$ cat src/rtl/count_ctrl.sv
// Sequencing controller for the LED counter: arbitrates button commands against
// an auto-run prescaler and updates one registered count with wrap/saturate.
module count_ctrl #(
  parameter int WIDTH    = 8,
  parameter int TICK_DIV = 50_000_000
) (
  input  logic             clk,
  input  logic             reset,
  input  logic             inc_pulse,
  input  logic             dec_pulse,
  input  logic             clr_pulse,
  input  logic             load_pulse,
  input  logic [WIDTH-1:0] load_value,
  input  logic             run_toggle,
  input  logic             wrap_en,
  output logic [WIDTH-1:0] count,
  output logic             running,
  output logic             halted,
  output logic             wrap_pulse
);

  localparam int PW = $clog2(TICK_DIV);
  localparam logic [PW-1:0]    PRE_LAST = PW'(TICK_DIV - 1);
  localparam logic [WIDTH-1:0] CNT_MAX  = '1;

  localparam logic [1:0] S_IDLE = 2'd0;
  localparam logic [1:0] S_RUN  = 2'd1;
  localparam logic [1:0] S_HALT = 2'd2;

  logic [1:0]       r_state;
  logic [PW-1:0]    r_pre;
  logic [WIDTH-1:0] r_count;
  logic             r_wrap;
  logic             r_running;
  logic             r_halted;

  logic             w_tick;
  logic             w_sat_tick;
  logic             w_wrap_nxt;
  logic [WIDTH-1:0] w_cnt_nxt;
  logic [1:0]       w_state_nxt;
  logic [PW-1:0]    w_pre_nxt;

  // Count arbitration: clr > load > manual inc/dec > auto tick.
  always_comb begin
    w_tick     = (r_state == S_RUN) && (r_pre == PRE_LAST);
    w_cnt_nxt  = r_count;
    w_wrap_nxt = 1'b0;
    w_sat_tick = 1'b0;
    if (clr_pulse) begin
      w_cnt_nxt = '0;
    end else if (load_pulse) begin
      w_cnt_nxt = load_value;
    end else if (inc_pulse ^ dec_pulse) begin
      if (inc_pulse) begin
        if (r_count != CNT_MAX) w_cnt_nxt = r_count + WIDTH'(1);
        else if (wrap_en) begin
          w_cnt_nxt  = '0;
          w_wrap_nxt = 1'b1;
        end
      end else begin
        if (r_count != '0) w_cnt_nxt = r_count - WIDTH'(1);
        else if (wrap_en) begin
          w_cnt_nxt  = CNT_MAX;
          w_wrap_nxt = 1'b1;
        end
      end
    end else if (!inc_pulse && !dec_pulse && w_tick) begin
      if (r_count != CNT_MAX) w_cnt_nxt = r_count + WIDTH'(1);
      else if (wrap_en) begin
        w_cnt_nxt  = '0;
        w_wrap_nxt = 1'b1;
      end else begin
        w_sat_tick = 1'b1;
      end
    end
  end

  always_comb begin
    w_state_nxt = r_state;
    case (r_state)
      S_IDLE:  if (run_toggle) w_state_nxt = S_RUN;
      S_RUN:   if (run_toggle) w_state_nxt = S_IDLE;
               else if (w_sat_tick) w_state_nxt = S_HALT;
      S_HALT:  if (run_toggle || clr_pulse) w_state_nxt = S_IDLE;
      default: w_state_nxt = S_IDLE;
    endcase
  end

  // Prescaler only advances while staying in RUN; entry, exit, clr/load and tick restart it.
  always_comb begin
    if (r_state != S_RUN || w_state_nxt != S_RUN || clr_pulse || load_pulse || w_tick)
      w_pre_nxt = '0;
    else
      w_pre_nxt = r_pre + PW'(1);
  end

  always_ff @(posedge clk) begin
    if (reset) begin
      r_state   <= S_IDLE;
      r_pre     <= '0;
      r_count   <= '0;
      r_wrap    <= 1'b0;
      r_running <= 1'b0;
      r_halted  <= 1'b0;
    end else begin
      r_state   <= w_state_nxt;
      r_pre     <= w_pre_nxt;
      r_count   <= w_cnt_nxt;
      r_wrap    <= w_wrap_nxt;
      r_running <= (w_state_nxt == S_RUN);
      r_halted  <= (w_state_nxt == S_HALT);
    end
  end

  assign count      = r_count;
  assign running    = r_running;
  assign halted     = r_halted;
  assign wrap_pulse = r_wrap;

endmodule

$ cat config.mk
export PLATFORM = ihp-sg13g2
export DESIGN_NAME = count_ctrl
export DESIGN_NICKNAME = d
export VERILOG_FILES = /design/src/rtl/count_ctrl.sv
export SDC_FILE = /design/constraint.sdc
export NUM_CORES = 1
export LEC_CHECK = 0
export BUFFER_PORTS_ARGS = -buffer_cell sg13g2_buf_4
export CAP_MARGIN = 20
export CORE_MARGIN = 20
export CORE_UTILIZATION = 37
export DETAILED_ROUTE_END_ITERATION = 6
export PLACE_DENSITY_LB_ADDON = 0.25
export RECOVER_POWER = 50
export SETUP_SLACK_MARGIN = 0.1
export SLEW_MARGIN = 15
export SYNTH_ARGS = -nofsm -noshare
export SYNTH_HDL_FRONTEND = slang
export SYNTH_SLANG_ARGS = --single-unit
$ cat constraint.sdc
create_clock -name clk -period 3.6 [get_ports clk]
set_input_delay 0.54 -clock clk [delete_from_list [all_inputs] [get_ports clk]]
set_output_delay 0.54 -clock clk [all_outputs]
set_load 0.01 [all_outputs]
$ cat ihp-sg13g2_excerpts/config.mk
# Excerpt of ihp-sg13g2/config.mk
# The design's config.mk overrides what is set with ?=.
export DONT_USE_CELLS += \
sg13g2_lgcp_1 \
sg13g2_sighold \
sg13g2_slgcp_1 \
sg13g2_dfrbp_2
export MIN_ROUTING_LAYER    ?= Metal2
export MAX_ROUTING_LAYER    ?= Metal5
$ cat ihp-sg13g2_excerpts/tech.lef
# Excerpt of ihp-sg13g2/lef/sg13g2_tech.lef
LAYER Metal1
  TYPE ROUTING ;
  DIRECTION HORIZONTAL ;
  PITCH 0.42 ;
  WIDTH 0.16 ;
END Metal1
LAYER Metal2
  TYPE ROUTING ;
  DIRECTION VERTICAL ;
  PITCH 0.48 ;
  WIDTH 0.20 ;
END Metal2
LAYER Metal3
  TYPE ROUTING ;
  DIRECTION HORIZONTAL ;
  PITCH 0.42 ;
  WIDTH 0.20 ;
END Metal3
LAYER Metal4
  TYPE ROUTING ;
  DIRECTION VERTICAL ;
  PITCH 0.48 ;
  WIDTH 0.20 ;
END Metal4
LAYER Metal5
  TYPE ROUTING ;
  DIRECTION HORIZONTAL ;
  PITCH 0.42 ;
  WIDTH 0.20 ;
END Metal5
# Excerpt of ihp-sg13g2/lef/sg13g2_stdcell.lef
SITE CoreSite
  CLASS CORE ;
  SIZE 0.48 BY 3.78 ;
END CoreSite
$ cat ihp-sg13g2_excerpts/setRC.tcl
# Excerpt of ihp-sg13g2/setRC.tcl
# kohm/um and pF/um, for estimates until the routed wires are extracted.
set_layer_rc -layer Metal2 -resistance 2.53519E-03 -capacitance 1.69121E-04
set_layer_rc -layer Metal3 -resistance 1.54329E-03 -capacitance 1.82832E-04
set_layer_rc -layer Metal4 -resistance 6.31424E-04 -capacitance 1.66454E-04
set_layer_rc -layer Metal5 -resistance 6.84051E-04 -capacitance 8.57431E-05
set_wire_rc -signal -resistance 2.07259E-03 -capacitance 1.73072E-04
set_wire_rc -clock -resistance 2.48603E-03 -capacitance 1.44812E-04
$ cat ihp-sg13g2_excerpts/cells.lib
/* Parts of the Liberty data used for synthesis and timing (excerpt, values as in the source). It
   holds, for a selection of cell families, the type with the most instances after synthesis of the
   first run. It also covers part of the worst setup path after layout of the first run. Some of
   that path's arcs have their delay table, in full. Everything else is left out. */
/* ihp-sg13g2/lib/sg13g2_stdcell_typ_1p20V_25C.lib */
library (sg13g2_stdcell_typ_1p20V_25C) {
  delay_model : table_lookup;
  capacitive_load_unit (1,pf);
  leakage_power_unit : "1pW";
  time_unit : "1ns";
  voltage_unit : "1V";
  nom_temperature : 25;
  nom_voltage : 1.2;
  operating_conditions (sg13g2_stdcell_typ_1p20V_25C) {
    process : 1;
    temperature : 25;
    voltage : 1.2;
  }
  lu_table_template (TIMING_DELAY_7x7ds1) {
    variable_1 : input_net_transition;
    variable_2 : total_output_net_capacitance;
  }
  cell (sg13g2_a21oi_1) {
    area : 9.072;
    cell_leakage_power : 114.477;
    pin (Y) {
      direction : "output";
      function : "!((A1*A2)+B1)";
      timing () {
        related_pin : "A2";
        timing_sense : negative_unate;
        timing_type : combinational;
        cell_rise (TIMING_DELAY_7x7ds1) {
          index_1 ("0.0186, 0.0966, 0.174, 0.3294, 0.6408, 1.263, 2.5074");
          index_2 ("0.001, 0.0234, 0.039, 0.0648, 0.108, 0.18, 0.3");
          values ( \
            "0.0549455, 0.186451, 0.276798, 0.42621, 0.675843, 1.09195, 1.7847", \
            "0.0831245, 0.219637, 0.310125, 0.459486, 0.709508, 1.12567, 1.81979", \
            "0.100136, 0.247476, 0.338835, 0.488364, 0.738427, 1.15533, 1.84734", \
            "0.12236, 0.296557, 0.393826, 0.546295, 0.796906, 1.21322, 1.90683", \
            "0.149599, 0.375366, 0.487611, 0.654506, 0.914106, 1.33362, 2.02739", \
            "0.180584, 0.486707, 0.627909, 0.826543, 1.11728, 1.56075, 2.26428", \
            "0.221985, 0.635455, 0.826465, 1.08257, 1.43728, 1.94731, 2.70578" \
          );
        }
      }
    }
    pin (A1) {
      direction : "input";
      capacitance : 0.00301392;
    }
    pin (A2) {
      direction : "input";
      capacitance : 0.00304949;
    }
    pin (B1) {
      direction : "input";
      capacitance : 0.00287829;
    }
  }
  cell (sg13g2_buf_1) {
    area : 7.2576;
    pin (X) {
      direction : "output";
      function : "A";
      timing () {
        related_pin : "A";
        timing_sense : positive_unate;
        timing_type : combinational;
        cell_fall (TIMING_DELAY_7x7ds1) {
          index_1 ("0.0186, 0.0966, 0.174, 0.3294, 0.6408, 1.263, 2.5074");
          index_2 ("0.001, 0.0234, 0.039, 0.0648, 0.108, 0.18, 0.3");
          values ( \
            "0.0526983, 0.107891, 0.142774, 0.200168, 0.296146, 0.455843, 0.722237", \
            "0.0854813, 0.142136, 0.177085, 0.234525, 0.330515, 0.491617, 0.756459", \
            "0.105421, 0.163464, 0.198522, 0.256115, 0.352066, 0.511884, 0.778005", \
            "0.132725, 0.194589, 0.229552, 0.287209, 0.383192, 0.54323, 0.809102", \
            "0.16867, 0.237272, 0.27227, 0.32979, 0.425438, 0.585066, 0.851331", \
            "0.212305, 0.292907, 0.329177, 0.387075, 0.482603, 0.641712, 0.908017", \
            "0.262584, 0.362418, 0.402889, 0.463657, 0.559591, 0.719389, 0.985341" \
          );
        }
      }
    }
    pin (A) {
      direction : "input";
      capacitance : 0.00226339;
    }
  }
  cell (sg13g2_dfrbpq_1) {
    area : 48.9888;
    cell_leakage_power : 510.516;
    pin (Q) {
      direction : "output";
      function : "IQ";
    }
    pin (CLK) {
      direction : "input";
      capacitance : 0.00276968;
    }
    pin (D) {
      direction : "input";
      capacitance : 0.00141962;
    }
    pin (RESET_B) {
      direction : "input";
      capacitance : 0.00508666;
    }
    ff (IQ,IQN) {
      clear : "RESET_B'";
      clocked_on : "CLK";
      next_state : "D";
    }
  }
  cell (sg13g2_nor2_1) {
    area : 7.2576;
    cell_leakage_power : 82.9235;
    pin (Y) {
      direction : "output";
      function : "!(A+B)";
    }
    pin (A) {
      direction : "input";
      capacitance : 0.00304068;
    }
    pin (B) {
      direction : "input";
      capacitance : 0.00291906;
    }
  }
  cell (sg13g2_o21ai_1) {
    area : 9.072;
    cell_leakage_power : 126.64;
    pin (Y) {
      direction : "output";
      function : "!((A1+A2)*B1)";
    }
    pin (A1) {
      direction : "input";
      capacitance : 0.00337155;
    }
    pin (A2) {
      direction : "input";
      capacitance : 0.0033406;
    }
    pin (B1) {
      direction : "input";
      capacitance : 0.00320963;
    }
  }
  cell (sg13g2_xor2_1) {
    area : 14.5152;
    cell_leakage_power : 184.817;
    pin (X) {
      direction : "output";
      function : "(A^B)";
    }
    pin (A) {
      direction : "input";
      capacitance : 0.00574527;
    }
    pin (B) {
      direction : "input";
      capacitance : 0.00513561;
    }
  }
}
# Cells and area after synthesis of the first run, for the excerpt's cell types
# cell count area_um2
set synth_cells_by_type {}
lappend synth_cells_by_type {nor2_1 40 290.3}
lappend synth_cells_by_type {dfrbpq_1 37 1812.6}
lappend synth_cells_by_type {o21ai_1 17 154.2}
lappend synth_cells_by_type {xor2_1 15 217.7}
lappend synth_cells_by_type {a21oi_1 15 136.1}
lappend synth_cells_by_type {buf_1 8 58.1}
lappend synth_cells_by_type {{other types (26)} 132 1409.7}
lappend synth_cells_by_type {{all cells} 264 4078.7}

# Cell delays on the worst setup path of the routed design of the first run
# With extracted wires. A load is pins plus wire; the timer also models wire resistance, so a delay can differ from the table's value at that load.
dict set report layout_path_start {
  path_type {register to register}
  launch_clock_arrival_ns 0.2202
}
# cell arc edges input_wire_delay_ns in_slew_ns fanout load_pF cell_delay_ns
set layout_arcs {}
lappend layout_arcs {dfrbpq_1 {CLK to Q} {rise to rise} 0.0000 0.0391 6 0.0286 0.2459}
lappend layout_arcs {and4_1 {C to X} {rise to rise} 0.0002 0.1216 4 0.0172 0.2316}
lappend layout_arcs {and4_1 {D to X} {rise to rise} 0.0002 0.0929 3 0.0139 0.2142}
lappend layout_arcs {and4_1 {C to X} {rise to rise} 0.0001 0.0797 6 0.0310 0.2631}
lappend layout_arcs {o21ai_1 {A1 to Y} {rise to fall} 0.0009 0.1430 6 0.0255 0.2034}
lappend layout_arcs {buf_1 {A to X} {fall to fall} 0.0003 0.1686 8 0.0340 0.1853}
lappend layout_arcs {mux2_1 {S to X} {fall to fall} 0.0006 0.1117 1 0.0049 0.1546}
lappend layout_arcs {a21oi_1 {A2 to Y} {fall to rise} 0.0001 0.0407 1 0.0031 0.0755}
dict set report layout_path_end {
  arrival_ns 1.7960
  required_time_ns 3.6950
  setup_slack_ns 1.8990
}

==> results of run 1 <==
==> worst reg2reg max path, delay by kind of cell (launching register included) <==
kind / cells / stage delay [ps]
AOI/OAI and AO/OA: 2 / 280
buffers and inverters: 1 / 190
DFF: 1 / 250
muxes: 1 / 160
and+or+nand+nor: 3 / 700
==> path summary, 6_finish.rpt <==
path                             from                     to
setup / recovery  r_pre[0]$_SDFF_PP0_  count[1]$_SDFFE_PP0P_
hold / removal      halted$_SDFF_PP0_     running$_SDFF_PP0_
setup reg to reg  r_pre[0]$_SDFF_PP0_  count[1]$_SDFFE_PP0P_
hold reg to reg     halted$_SDFF_PP0_     running$_SDFF_PP0_
==> layout by cell type, fill, tap and decap left out, types with 3 or more instances in the layout <==
master	netlist	layout
nor2b_1	5	5
tiehi	1	37
nor4_1	6	6
nor2_1	40	40
and2_1	5	5
dlygate4sd2_1	0	5
and4_1	7	8
inv_1	10	13
nand2_1	13	13
and3_1	3	3
nand2b_1	5	5
nand3_1	13	13
o21ai_1	17	17
or2_1	6	6
nor3_1	15	15
or4_1	5	5
xnor2_1	11	11
a21oi_1	15	15
buf_1	8	22
mux2_1	3	3
buf_4	1	23
xor2_1	15	15
dfrbpq_1	37	37
nand4_1	8	8
==> flip-flops by register name, indices dropped and copies added (netlist names) <==
name,flops
count,8
halted,1
r_pre,26
running,1
wrap_pulse,1
==> power groups by stage <==
stage	Clock [uW]	Sequential, uW	Combinational [uW]
final	187	565	64.7
after global routing	208	565	72.1
after CTS	194	565	67.4
after detailed placement	0	572	67.0
after global placement	0	572	66.9
after floorplan	0	572	39.2
==> metal layers <==
layer	track usage, %	up-vias
Metal4	0	0
Metal1	-	1065
Metal2	12.9	855
Metal3	7.23	24
Metal5	0	-
==> cell type report <==
type,count,area share [%]
Clock inverter,3,0.340
Multi-Input combinational cell,204,43.5
Timing Repair Buffer,41,9.06
Clock buffer,9,2.72
Tie cell,37,5.59
Inverter,10,1.13
Sequential cell,37,37.7
==> metrics by stage <==
stage	cell area, sq um	hold slack (ps)	total power [uW]
finish	4810	290	816
global placement	4710	280	639
global route	4810	329	846
floorplan	4340	289	612
detailed placement	4710	290	639
CTS	4860	301	826
==> cell families after synthesis <==
group | Yosys count | synth area share [%]
simple gates | 137 | 31.7
compound gates | 38 | 8.98
flops | 37 | 44.4
xor+xnor | 26 | 9.25
buf+inv | 22 | 4.14
mux | 3 | 1.33
other cells | 1 | 0.178
==> flow_summary_export.csv, run 1 <==
group,metric,value,unit
global_route,grt_start_max_net_pins,9,
cells_and_area,final_cells,341,
cells_and_area,n_fill_cell,704,
cts,path_clk_slew,40,ps
critical_path,crit_chain,"and4_1, and4_1, and4_1, o21ai_1, buf_1, mux2_1, a21oi_1",
drt,routed_wl,7.08,mm
sta,hold_viol,0,
yosys,yosysSeqAreaShare,44.4,%
floorplanning,num_io_pins,27,
drt,routedWlPerCell,20.8,microns
floorplanning,die_height,145,microns
power_and_ir_drop,seq_power_share,69.2,%
sta,clock.fmax,588,MHz
drt,drt_iter0_drc,130,
drt,metal3_length,2.90,mm
cts,cts_setup_buffers,0,
floorplanning,taps,0,
floorplanning,fp.dieArea,21000,sq um
drt,vias,1944,
critical_path,crit_path_frequent_cell,"and4_1",
floorplanning,coreArea,10700,sq um
drt,avgViaCountPerCell,5.70,
sta,slew-limit-headroom,88.5,%
cells_and_area,nets,356,
critical_path,critPathMaxFanout,8,
cells_and_area,area_delta_synth_final,17.8,%
cts,clock-sinks,37,
outcome,outcome,"finished clean",
yosys,synth.distinct_cells,32,
yosys,syn_area_per_cell,15.4,sq um
critical_path,cp-start-kind,"register",
drt,ant_nets,0,
cts,hold_buffers,0,
placement,io_buffers,26,
placement,dp_cells,329,
power_and_ir_drop,power_switching_share,16.2,%
sta,drv_fanout,0,
min_path,holdPathStages,1,
power_and_ir_drop,p_int,684,uW
critical_path,path_buf_inv,1,
critical_path,worstPathRequired,3690,ps
placement,gp_congestion,0.524,
critical_path,arrival,1800,ps
power_and_ir_drop,ir_worst_vdd,1.46,mV
yosys,synth_top_area_share,44.4,%
drt,drtPass1Iterations,4,
yosys,ys_seq_elements,37,
cts,cts-resized-gates,0,
cells_and_area,n_antenna_cell,0,
placement,hpwl,5.57,mm
yosys,ys.flop_type,"dfrbpq_1",
critical_path,crit_family,"simple AND/OR/NAND/NOR gates",
yosys,synth_area_leader_cell,"dfrbpq_1",
cts,cts_made_buffers,9,
sta,worst_slew_pin_slew,287,ps
critical_path,crit_cells,7,
power_and_ir_drop,leakage,0.371,uW
sta,fin_tns_setup,0,ps
floorplanning,die_w,145,microns
cells_and_area,multi_input_comb_area,2090,sq um
cells_and_area,drive_above_1_share,7.33,%
sta,maxSlewViolCount,0,
min_path,hold_class,"reg -> reg",
global_route,grtUsageTotal,4.86,%
cells_and_area,seq_area,1810,sq um
yosys,netlist_top_cells_count,"40 x nor2_1, 37 x dfrbpq_1, 17 x o21ai_1",
critical_path,crit_type,"reg -> reg",
global_route,grt_pass1_wl,11.8,mm
critical_path,critPathMaxStageDelay,260,ps
sta,setup_viol,0,
cells_and_area,final_util,45.0,%
drt,drc_errors,0,
flow_run,cap_violations,0,
power_and_ir_drop,clkPwrFrac,22.8,%
yosys,synth.most_common_cell,"nor2_1",
global_route,grt_pass1_vias,1980,
drt,top_layer,"Metal4",
floorplanning,start_util,38.2,%
cts,cts-root-buf,"buf_4",
sta,fin_ws,1900,ps
drt,wl_metal2,4.02,mm
power_and_ir_drop,powerDensity,170,nW/um^2
cts,tritoncts,"done",
power_and_ir_drop,p_comb_share,7.9,%
drt,dr_wl_metal4,161,microns
sta,post-route-min-period,1700,ps
global_route,antenna_found_initial,0,
cts,clkLatencyLatePin,220,ps
yosys,syn_area,4080,sq um
yosys,synth_cells,264,
critical_path,slowest_stage,"and4_1",
yosys,synth_warnings,1,
sta,fin_crit_sh,47.3,%
critical_path,worstRegToRegCells,7,
critical_path,end_kind,"register",
cts,cts-htree-levels,3,
placement,preCtsSetupSlack,1720,ps
cts,clockBufferDepth,2,
yosys,synth_area_leaders,"dfrbpq_1 44%, nor2_1 7.1%, xor2_1 5.3%, xnor2_1 3.9%, o21ai_1 3.8%",
sta,clock_skew,6.79,ps
global_route,grt-ovfl-total,0,
floorplanning,rows,27,
sta,rsz0062_at_grt,"no",
critical_path,rrSetupSlack,1900,ps
power_and_ir_drop,p_sw,132,uW
(Power assumes the default switching activity.)
==> inputs of run 2 (changes only) <==
--- a/config.mk
+++ b/config.mk
@@ -5,6 +5,7 @@
 export SDC_FILE = /design/constraint.sdc
 export NUM_CORES = 1
 export LEC_CHECK = 0
+export ABC_AREA = 1
 export BUFFER_PORTS_ARGS = -buffer_cell sg13g2_buf_4
 export CAP_MARGIN = 20
 export CORE_MARGIN = 20
==> constraint.sdc (replaced) <==
create_clock -name clk -period 1.6 [get_ports clk]
set_input_delay 0.24 -clock clk [delete_from_list [all_inputs] [get_ports clk]]
set_output_delay 0.24 -clock clk [all_outputs]
set_load 0.01 [all_outputs]
==> run 2 against run 1 <==
Compared with the run above: non-clock buffer count increased by 31; worst setup slack lost 1800 ps; register-to-register slack worse by 1800 ps; combinational power grew to 2.5 times the previous value; cell count grew 19%; clock skew grew 0.85 ps; clock power rose by 120%; critical path depth rose by 4; flip-flop and latch count unchanged; sequential power grew 120%; sequential share of layout area down 1.9 points; largest cell class unchanged.
==> flow_summary_export.csv, run 2 <==
group,metric,value,unit
drt,drtPass1Iterations,4,
floorplanning,fp.dieArea,20500,sq um
global_route,grt-ovfl-total,0,
cts,clockBufferDepth,2,
yosys,synth.most_common_cell,"nand2_1",
cells_and_area,largest_register_ffs,26,
cells_and_area,layout_commonest_cell,"nand2_1",
critical_path,cp-start-kind,"register",
cells_and_area,nets,421,
yosys,yosysSeqAreaShare,46.1,%
critical_path,worstPathRequired,1690,ps
critical_path,end_kind,"register",
global_route,grtUsageTotal,5.14,%
sta,clock_skew,7.64,ps
placement,preCtsSetupSlack,59.2,ps
drt,drc_errors,0,
critical_path,crit_type,"reg -> reg",
floorplanning,rows,26,
cts,cts-htree-levels,3,
floorplanning,coreArea,10100,sq um
sta,slew-limit-headroom,89.6,%
power_and_ir_drop,leakage,0.327,uW
sta,clock.fmax,669,MHz
placement,gp_congestion,0.476,
critical_path,worstRegToRegCells,11,
critical_path,r2r-start,"count[0]$_SDFFE_PP0P_",
placement,io_buffers,26,
sta,fin_crit_sh,93.4,%
yosys,syn_area,3930,sq um
drt,vias,2097,
sta,post-route-min-period,1490,ps
min_path,min_to,"wrap_pulse$_SDFF_PP0_",
cells_and_area,final_cell_mix,"47 x nand2_1, 44 x buf_1, 39 x inv_1, 37 x nor2_1, 37 x tiehi",
floorplanning,die_w,143,microns
flow_run,cap_violations,0,
yosys,synth_warnings,1,
drt,routed_wl,7.38,mm
drt,avgViaCountPerCell,5.17,
sta,maxSlewViolCount,0,
yosys,synth_area_leaders,"dfrbpq_1 46%, nand2_1 9.6%, nor2_1 7.2%, nor3_1 6.7%, inv_1 4.8%",
yosys,ys.flop_type,"dfrbpq_1",
yosys,synth_top_area_share,46.1,%
drt,drt_iter0_drc,111,
sta,fin_ws,105,ps
critical_path,rrSetupSlack,110,ps
sta,hold_viol,0,
cts,path_clk_slew,40,ps
outcome,outcome,"finished clean",
cts,hold_buffers,0,
critical_path,arrival,1590,ps
critical_path,r2r-end,"count[0]$_SDFFE_PP0P_",
yosys,ys_seq_elements,37,
sta,setup_viol,0,
cells_and_area,n_antenna_cell,0,
min_path,hold_class,"in -> reg",
yosys,synth_cells,290,
sta,fin_tns_setup,0,ps
yosys,syn_area_per_cell,13.6,sq um
sta,fin_hold_ws,187,ps
floorplanning,start_util,38.9,%
floorplanning,die_height,143,microns
critical_path,critPathMaxFanout,4,
cts,cts_made_buffers,9,
global_route,grt_pass1_wl,11.7,mm
sta,worst_slew_pin_slew,261,ps
sta,drv_fanout,0,
drt,routedWlPerCell,18.2,microns
cells_and_area,drive_above_1_share,17.5,%
power_and_ir_drop,total_power,1860,uW
global_route,antenna_found_initial,0,
cts,clock-sinks,37,
power_and_ir_drop,powerDensity,364,nW/um^2
min_path,holdPathStages,3,
global_route,grt_pass1_vias,2095,
sta,rsz0062_at_grt,"yes",
floorplanning,num_io_pins,27,
global_route,grt_start_max_net_pins,9,
yosys,synth.distinct_cells,27,
power_and_ir_drop,ir_worst_vdd,3.50,mV
yosys,netlist_top_cells_count,"52 x nand2_1, 39 x nor2_1, 37 x dfrbpq_1",
yosys,synth_area_leader_cell,"dfrbpq_1",
cells_and_area,regMostFlops,"r_pre",
cts,clkLatencyLatePin,230,ps
drt,ant_nets,0,
cts,cts-root-buf,"buf_4",
cells_and_area,area_delta_synth_final,29.7,%
min_path,worstHoldStart,"wrap_en",
floorplanning,taps,0,
placement,hpwl,5.54,mm
cts,tritoncts,"done",
[run 2: per-stage QoR]
stage          utilization (%)  cells  area, sq um
6_report                  50.5    406         5100
5_1_grt                   50.5    406         5100
4_1_cts                   48.5    386         4900
3_5_place_dp              46.2    365         4660
3_3_place_gp              46.2    365         4660
2_1_floorplan                -    326         4190
[run 2: metal layers]
layer	track usage (%)	vias to the layer above	wire [microns]
Metal1	-	1165	-
Metal2	12.4	883	3880
Metal3	8.56	49	3220
Metal4	0	0	280
Metal5	0	-	0
[run 2: final cells by class]
class                           count  area, sq um
Sequential cell                    37         1820
Clock buffer                        9          131
Tie cell                           37          269
Inverter                           38          221
Clock inverter                      3         16.3
Timing Repair Buffer               72          722
Multi-Input combinational cell    210         1910
Fill cell                         633         5000
[run 2: kinds of logic (layout without fill, tap and decap cells)]
family / after synthesis / in the layout / share of synthesized area, %
AO/OA/AOI/OAI: 34 / 34 / 7.94
XOR/XNOR: 2 / 2 / 0.739
buffers and inverters: 42 / 122 / 6.46
flip-flops: 37 / 37 / 46.1
other: 1 / 37 / 0.185
AND/OR/NAND/NOR: 174 / 174 / 38.6
[run 2: what timing repair did]
action,CTS,global route
resized for setup,5,20
endpoints found under the setup margin,8,21
pin swaps,2,13
hold endpoints to repair,0,0
setup buffers,9,20
[run 2: worst max-delay path: stages (launching register included)]
cell	delay (ps)
dfrbpq_2	200
buf_2	80
nand3_1	130
nor3_2	130
nand3_1	190
nor3_2	170
buf_2	130
nand2_2	50
nand3_1	50
o21ai_1	80
nand2b_1	100
a21oi_1	60
[run 2: power by group]
| group | switching [uW] | internal, uW | total (uW) |
|---|---|---|---|
| combinational | 87.7 | 74.8 | 162 |
| clock | 209 | 211 | 420 |
| sequential | 9.03 | 1260 | 1270 |
[run 2: how the worst max path moves through the flow]
stage,to,startpoint,slack (ps),cells past startpoint
floorplan,r_pre[25]$_SDFF_PP0_,r_pre[2]$_SDFF_PP0_,190,9
global placement,count[5]$_SDFFE_PP0P_,count[1]$_SDFFE_PP0P_,90,12
detailed placement,count[7]$_SDFFE_PP0P_,count[1]$_SDFFE_PP0P_,60,11
CTS,count[7]$_SDFFE_PP0P_,count[1]$_SDFFE_PP0P_,100,11
global route,count[0]$_SDFFE_PP0P_,count[0]$_SDFFE_PP0P_,-20,11
finish,count[0]$_SDFFE_PP0P_,count[0]$_SDFFE_PP0P_,110,11
==> inputs of run 3 (changes only) <==
--- a/config.mk
+++ b/config.mk
@@ -10,6 +10,7 @@
 export CAP_MARGIN = 20
 export CORE_MARGIN = 20
 export CORE_UTILIZATION = 37
+export CTS_CLUSTER_DIAMETER = 150
 export DETAILED_ROUTE_END_ITERATION = 6
 export PLACE_DENSITY_LB_ADDON = 0.25
 export RECOVER_POWER = 50
==> constraint.sdc (replaced) <==
create_clock -name clk -period 1.5 [get_ports clk]
set_input_delay 0.225 -clock clk [delete_from_list [all_inputs] [get_ports clk]]
set_output_delay 0.225 -clock clk [all_outputs]
set_load 0.01 [all_outputs]
==> run 3 against run 2 <==
Compared with the run above: sequential share of layout area is 0.41 points lower; flip-flop and latch count stayed put; sequential power is 7% higher; count of clock-buffer cells in the layout stayed put; global-route usage hardly changed; hold slack worse by 8.8 ps; cell count is 1.2% lower; clock skew is 5.3 ps lower; critical endpoint is now r_pre[25]$_SDFF_PP0_; largest cell class unchanged; largest power group unchanged.
==> flow_summary_export.csv, run 3 (same netlist as run 2, synthesis figures left out) <==
group,metric,value,unit
floorplanning,die_w,143,microns
critical_path,cp-start-kind,"register",
cts,clkLatencyLatePin,220,ps
cells_and_area,seq_area,1820,sq um
critical_path,critPathMaxStageDelay,200,ps
cells_and_area,final_cell_mix,"38 x nand2_1, 37 x tiehi, 36 x nor2_1, 34 x buf_1, 32 x dfrbpq_1",
global_route,grtUsageTotal,5.15,%
sta,post-route-min-period,1420,ps
cts,path_clk_slew,40,ps
floorplanning,start_util,38.9,%
cells_and_area,n_fill_cell,630,
placement,io_buffers,26,
min_path,hold_class,"in -> reg",
sta,drv_fanout,0,
critical_path,r2r-end,"r_pre[25]$_SDFF_PP0_",
drt,drc_errors,0,
global_route,antenna_found_initial,0,
critical_path,crit_chain,"nand2_2, nor3_2, nand4_1, buf_2, nor3_2, nand4_1, buf_4, nor3_2, buf_8, nand2_2, nand2_2, nor2b_2",
global_route,grt_start_max_net_pins,9,
cts,hold_buffers,0,
floorplanning,taps,0,
critical_path,crit_type,"reg -> reg",
cells_and_area,multi_input_comb_area,1970,sq um
cts,clock-sinks,37,
cts,clockBufferDepth,2,
drt,drt_iter0_drc,136,
drt,routedWlPerCell,18.4,microns
cts,cts-htree-levels,3,
sta,maxSlewViolCount,0,
cells_and_area,drive_above_1_share,23.2,%
drt,routed_wl,7.37,mm
sta,fin_tns_setup,0,ps
sta,fin_crit_sh,94.4,%
sta,fin_hold_ws,178,ps
global_route,grt_pass1_vias,2093,
power_and_ir_drop,ir_worst_vdd,3.76,mV
floorplanning,fp.dieArea,20500,sq um
sta,worst_slew_pin_slew,200,ps
critical_path,critPathMaxFanout,5,
cells_and_area,regMostFlops,"r_pre",
floorplanning,coreArea,10100,sq um
critical_path,r2r-start,"r_pre[0]$_SDFF_PP0_",
drt,drtPass1Iterations,4,
sta,clock_skew,2.36,ps
floorplanning,rows,26,
sta,clock.fmax,706,MHz
critical_path,rrSetupSlack,80,ps
drt,ant_nets,0,
critical_path,slowest_stage,"dfrbpq_2",
power_and_ir_drop,powerDensity,386,nW/um^2
sta,setup_viol,0,
cells_and_area,nets,416,
min_path,worstHoldStart,"wrap_en",
critical_path,end_kind,"register",
critical_path,path_buf_inv,3,
global_route,grt-ovfl-total,0,
sta,hold_viol,0,
sta,slew-limit-headroom,92.0,%
cts,cts_made_buffers,9,
critical_path,crit_family,"simple AND/OR/NAND/NOR gates",
min_path,min_to,"wrap_pulse$_SDFF_PP0_",
floorplanning,num_io_pins,27,
critical_path,worstRegToRegCells,12,
critical_path,arrival,1520,ps
global_route,grt_pass1_wl,11.7,mm
sta,rsz0062_at_grt,"yes",
drt,avgViaCountPerCell,5.10,
floorplanning,die_height,143,microns
cells_and_area,n_antenna_cell,0,
drt,vias,2046,
placement,hpwl,5.60,mm
placement,gp_congestion,0.476,
cts,tritoncts,"done",
critical_path,worstPathRequired,1600,ps
cells_and_area,layout_commonest_cell,"nand2_1",
flow_run,cap_violations,0,
outcome,outcome,"finished clean",
cells_and_area,largest_register_ffs,26,
power_and_ir_drop,leakage,0.324,uW
min_path,holdPathStages,3,
cts,cts-root-buf,"buf_4",
cells_and_area,area_delta_synth_final,31.1,%
[run 3: cell type report]
cell class | instances | share of cell area (%)
multi-input combinational | 210 | 38.2
sequential | 37 | 35.4
timing repair buffer | 67 | 13.6
tie | 37 | 5.21
inverter | 38 | 4.72
clock buffer | 9 | 2.54
clock inverter | 3 | 0.317
[run 3: worst min-delay path: stages]
cell      delay, ps
buf_4            70
nand3b_1         40
a21oi_1          30
[run 3: routing by layer]
metal   GRT usage [%]  wire [microns]  vias to the layer above
Metal5              0               0                        -
Metal4              0             127                        0
Metal3           8.58            3170                       16
Metal2           12.5            4070                      872
Metal1              -               -                     1158
[run 3: worst max path at each step]
stage / startpoint / to / slack (ps) / cells past startpoint
floorplan: r_pre[2]$_SDFF_PP0_ / r_pre[25]$_SDFF_PP0_ / 90 / 9
global placement: r_pre[2]$_SDFF_PP0_ / r_pre[22]$_SDFF_PP0_ / 60 / 9
detailed placement: r_pre[2]$_SDFF_PP0_ / r_pre[25]$_SDFF_PP0_ / -5 / 9
CTS: count[0]$_SDFFE_PP0P_ / count[5]$_SDFFE_PP0P_ / 100 / 12
global route: r_pre[0]$_SDFF_PP0_ / r_pre[16]$_SDFF_PP0_ / -20 / 13
finish: r_pre[0]$_SDFF_PP0_ / r_pre[25]$_SDFF_PP0_ / 80 / 12
[run 3: where the power goes]
part,switching (uW),total [uW],internal (uW)
registers,9.31,1360,1350
logic,99.2,179,79.9
clock network,227,453,226
[run 3: stage by stage]
step           std cells  worst slack [ps]  power (uW)  utilization (%)  area (sq um)
6_report             401              83.9        1990             51.0          5150
5_1_grt              401             -19.7        2070             51.0          5150
2_1_floorplan        326              93.0        1460                -          4190
4_1_cts              390               102        1990             48.8          4920
3_3_place_gp         368              55.9        1520             46.4          4680
3_5_place_dp         368             -5.28        1520             46.4          4680
[run 3: what timing repair did]
| item | in CTS | in global routing |
|---|---|---|
| setup buffers | 10 | 11 |
| cloned | 0 | 0 |
| resized for setup | 4 | 42 |
| setup endpoints to repair | 17 | 31 |
| pin swaps | 3 | 18 |
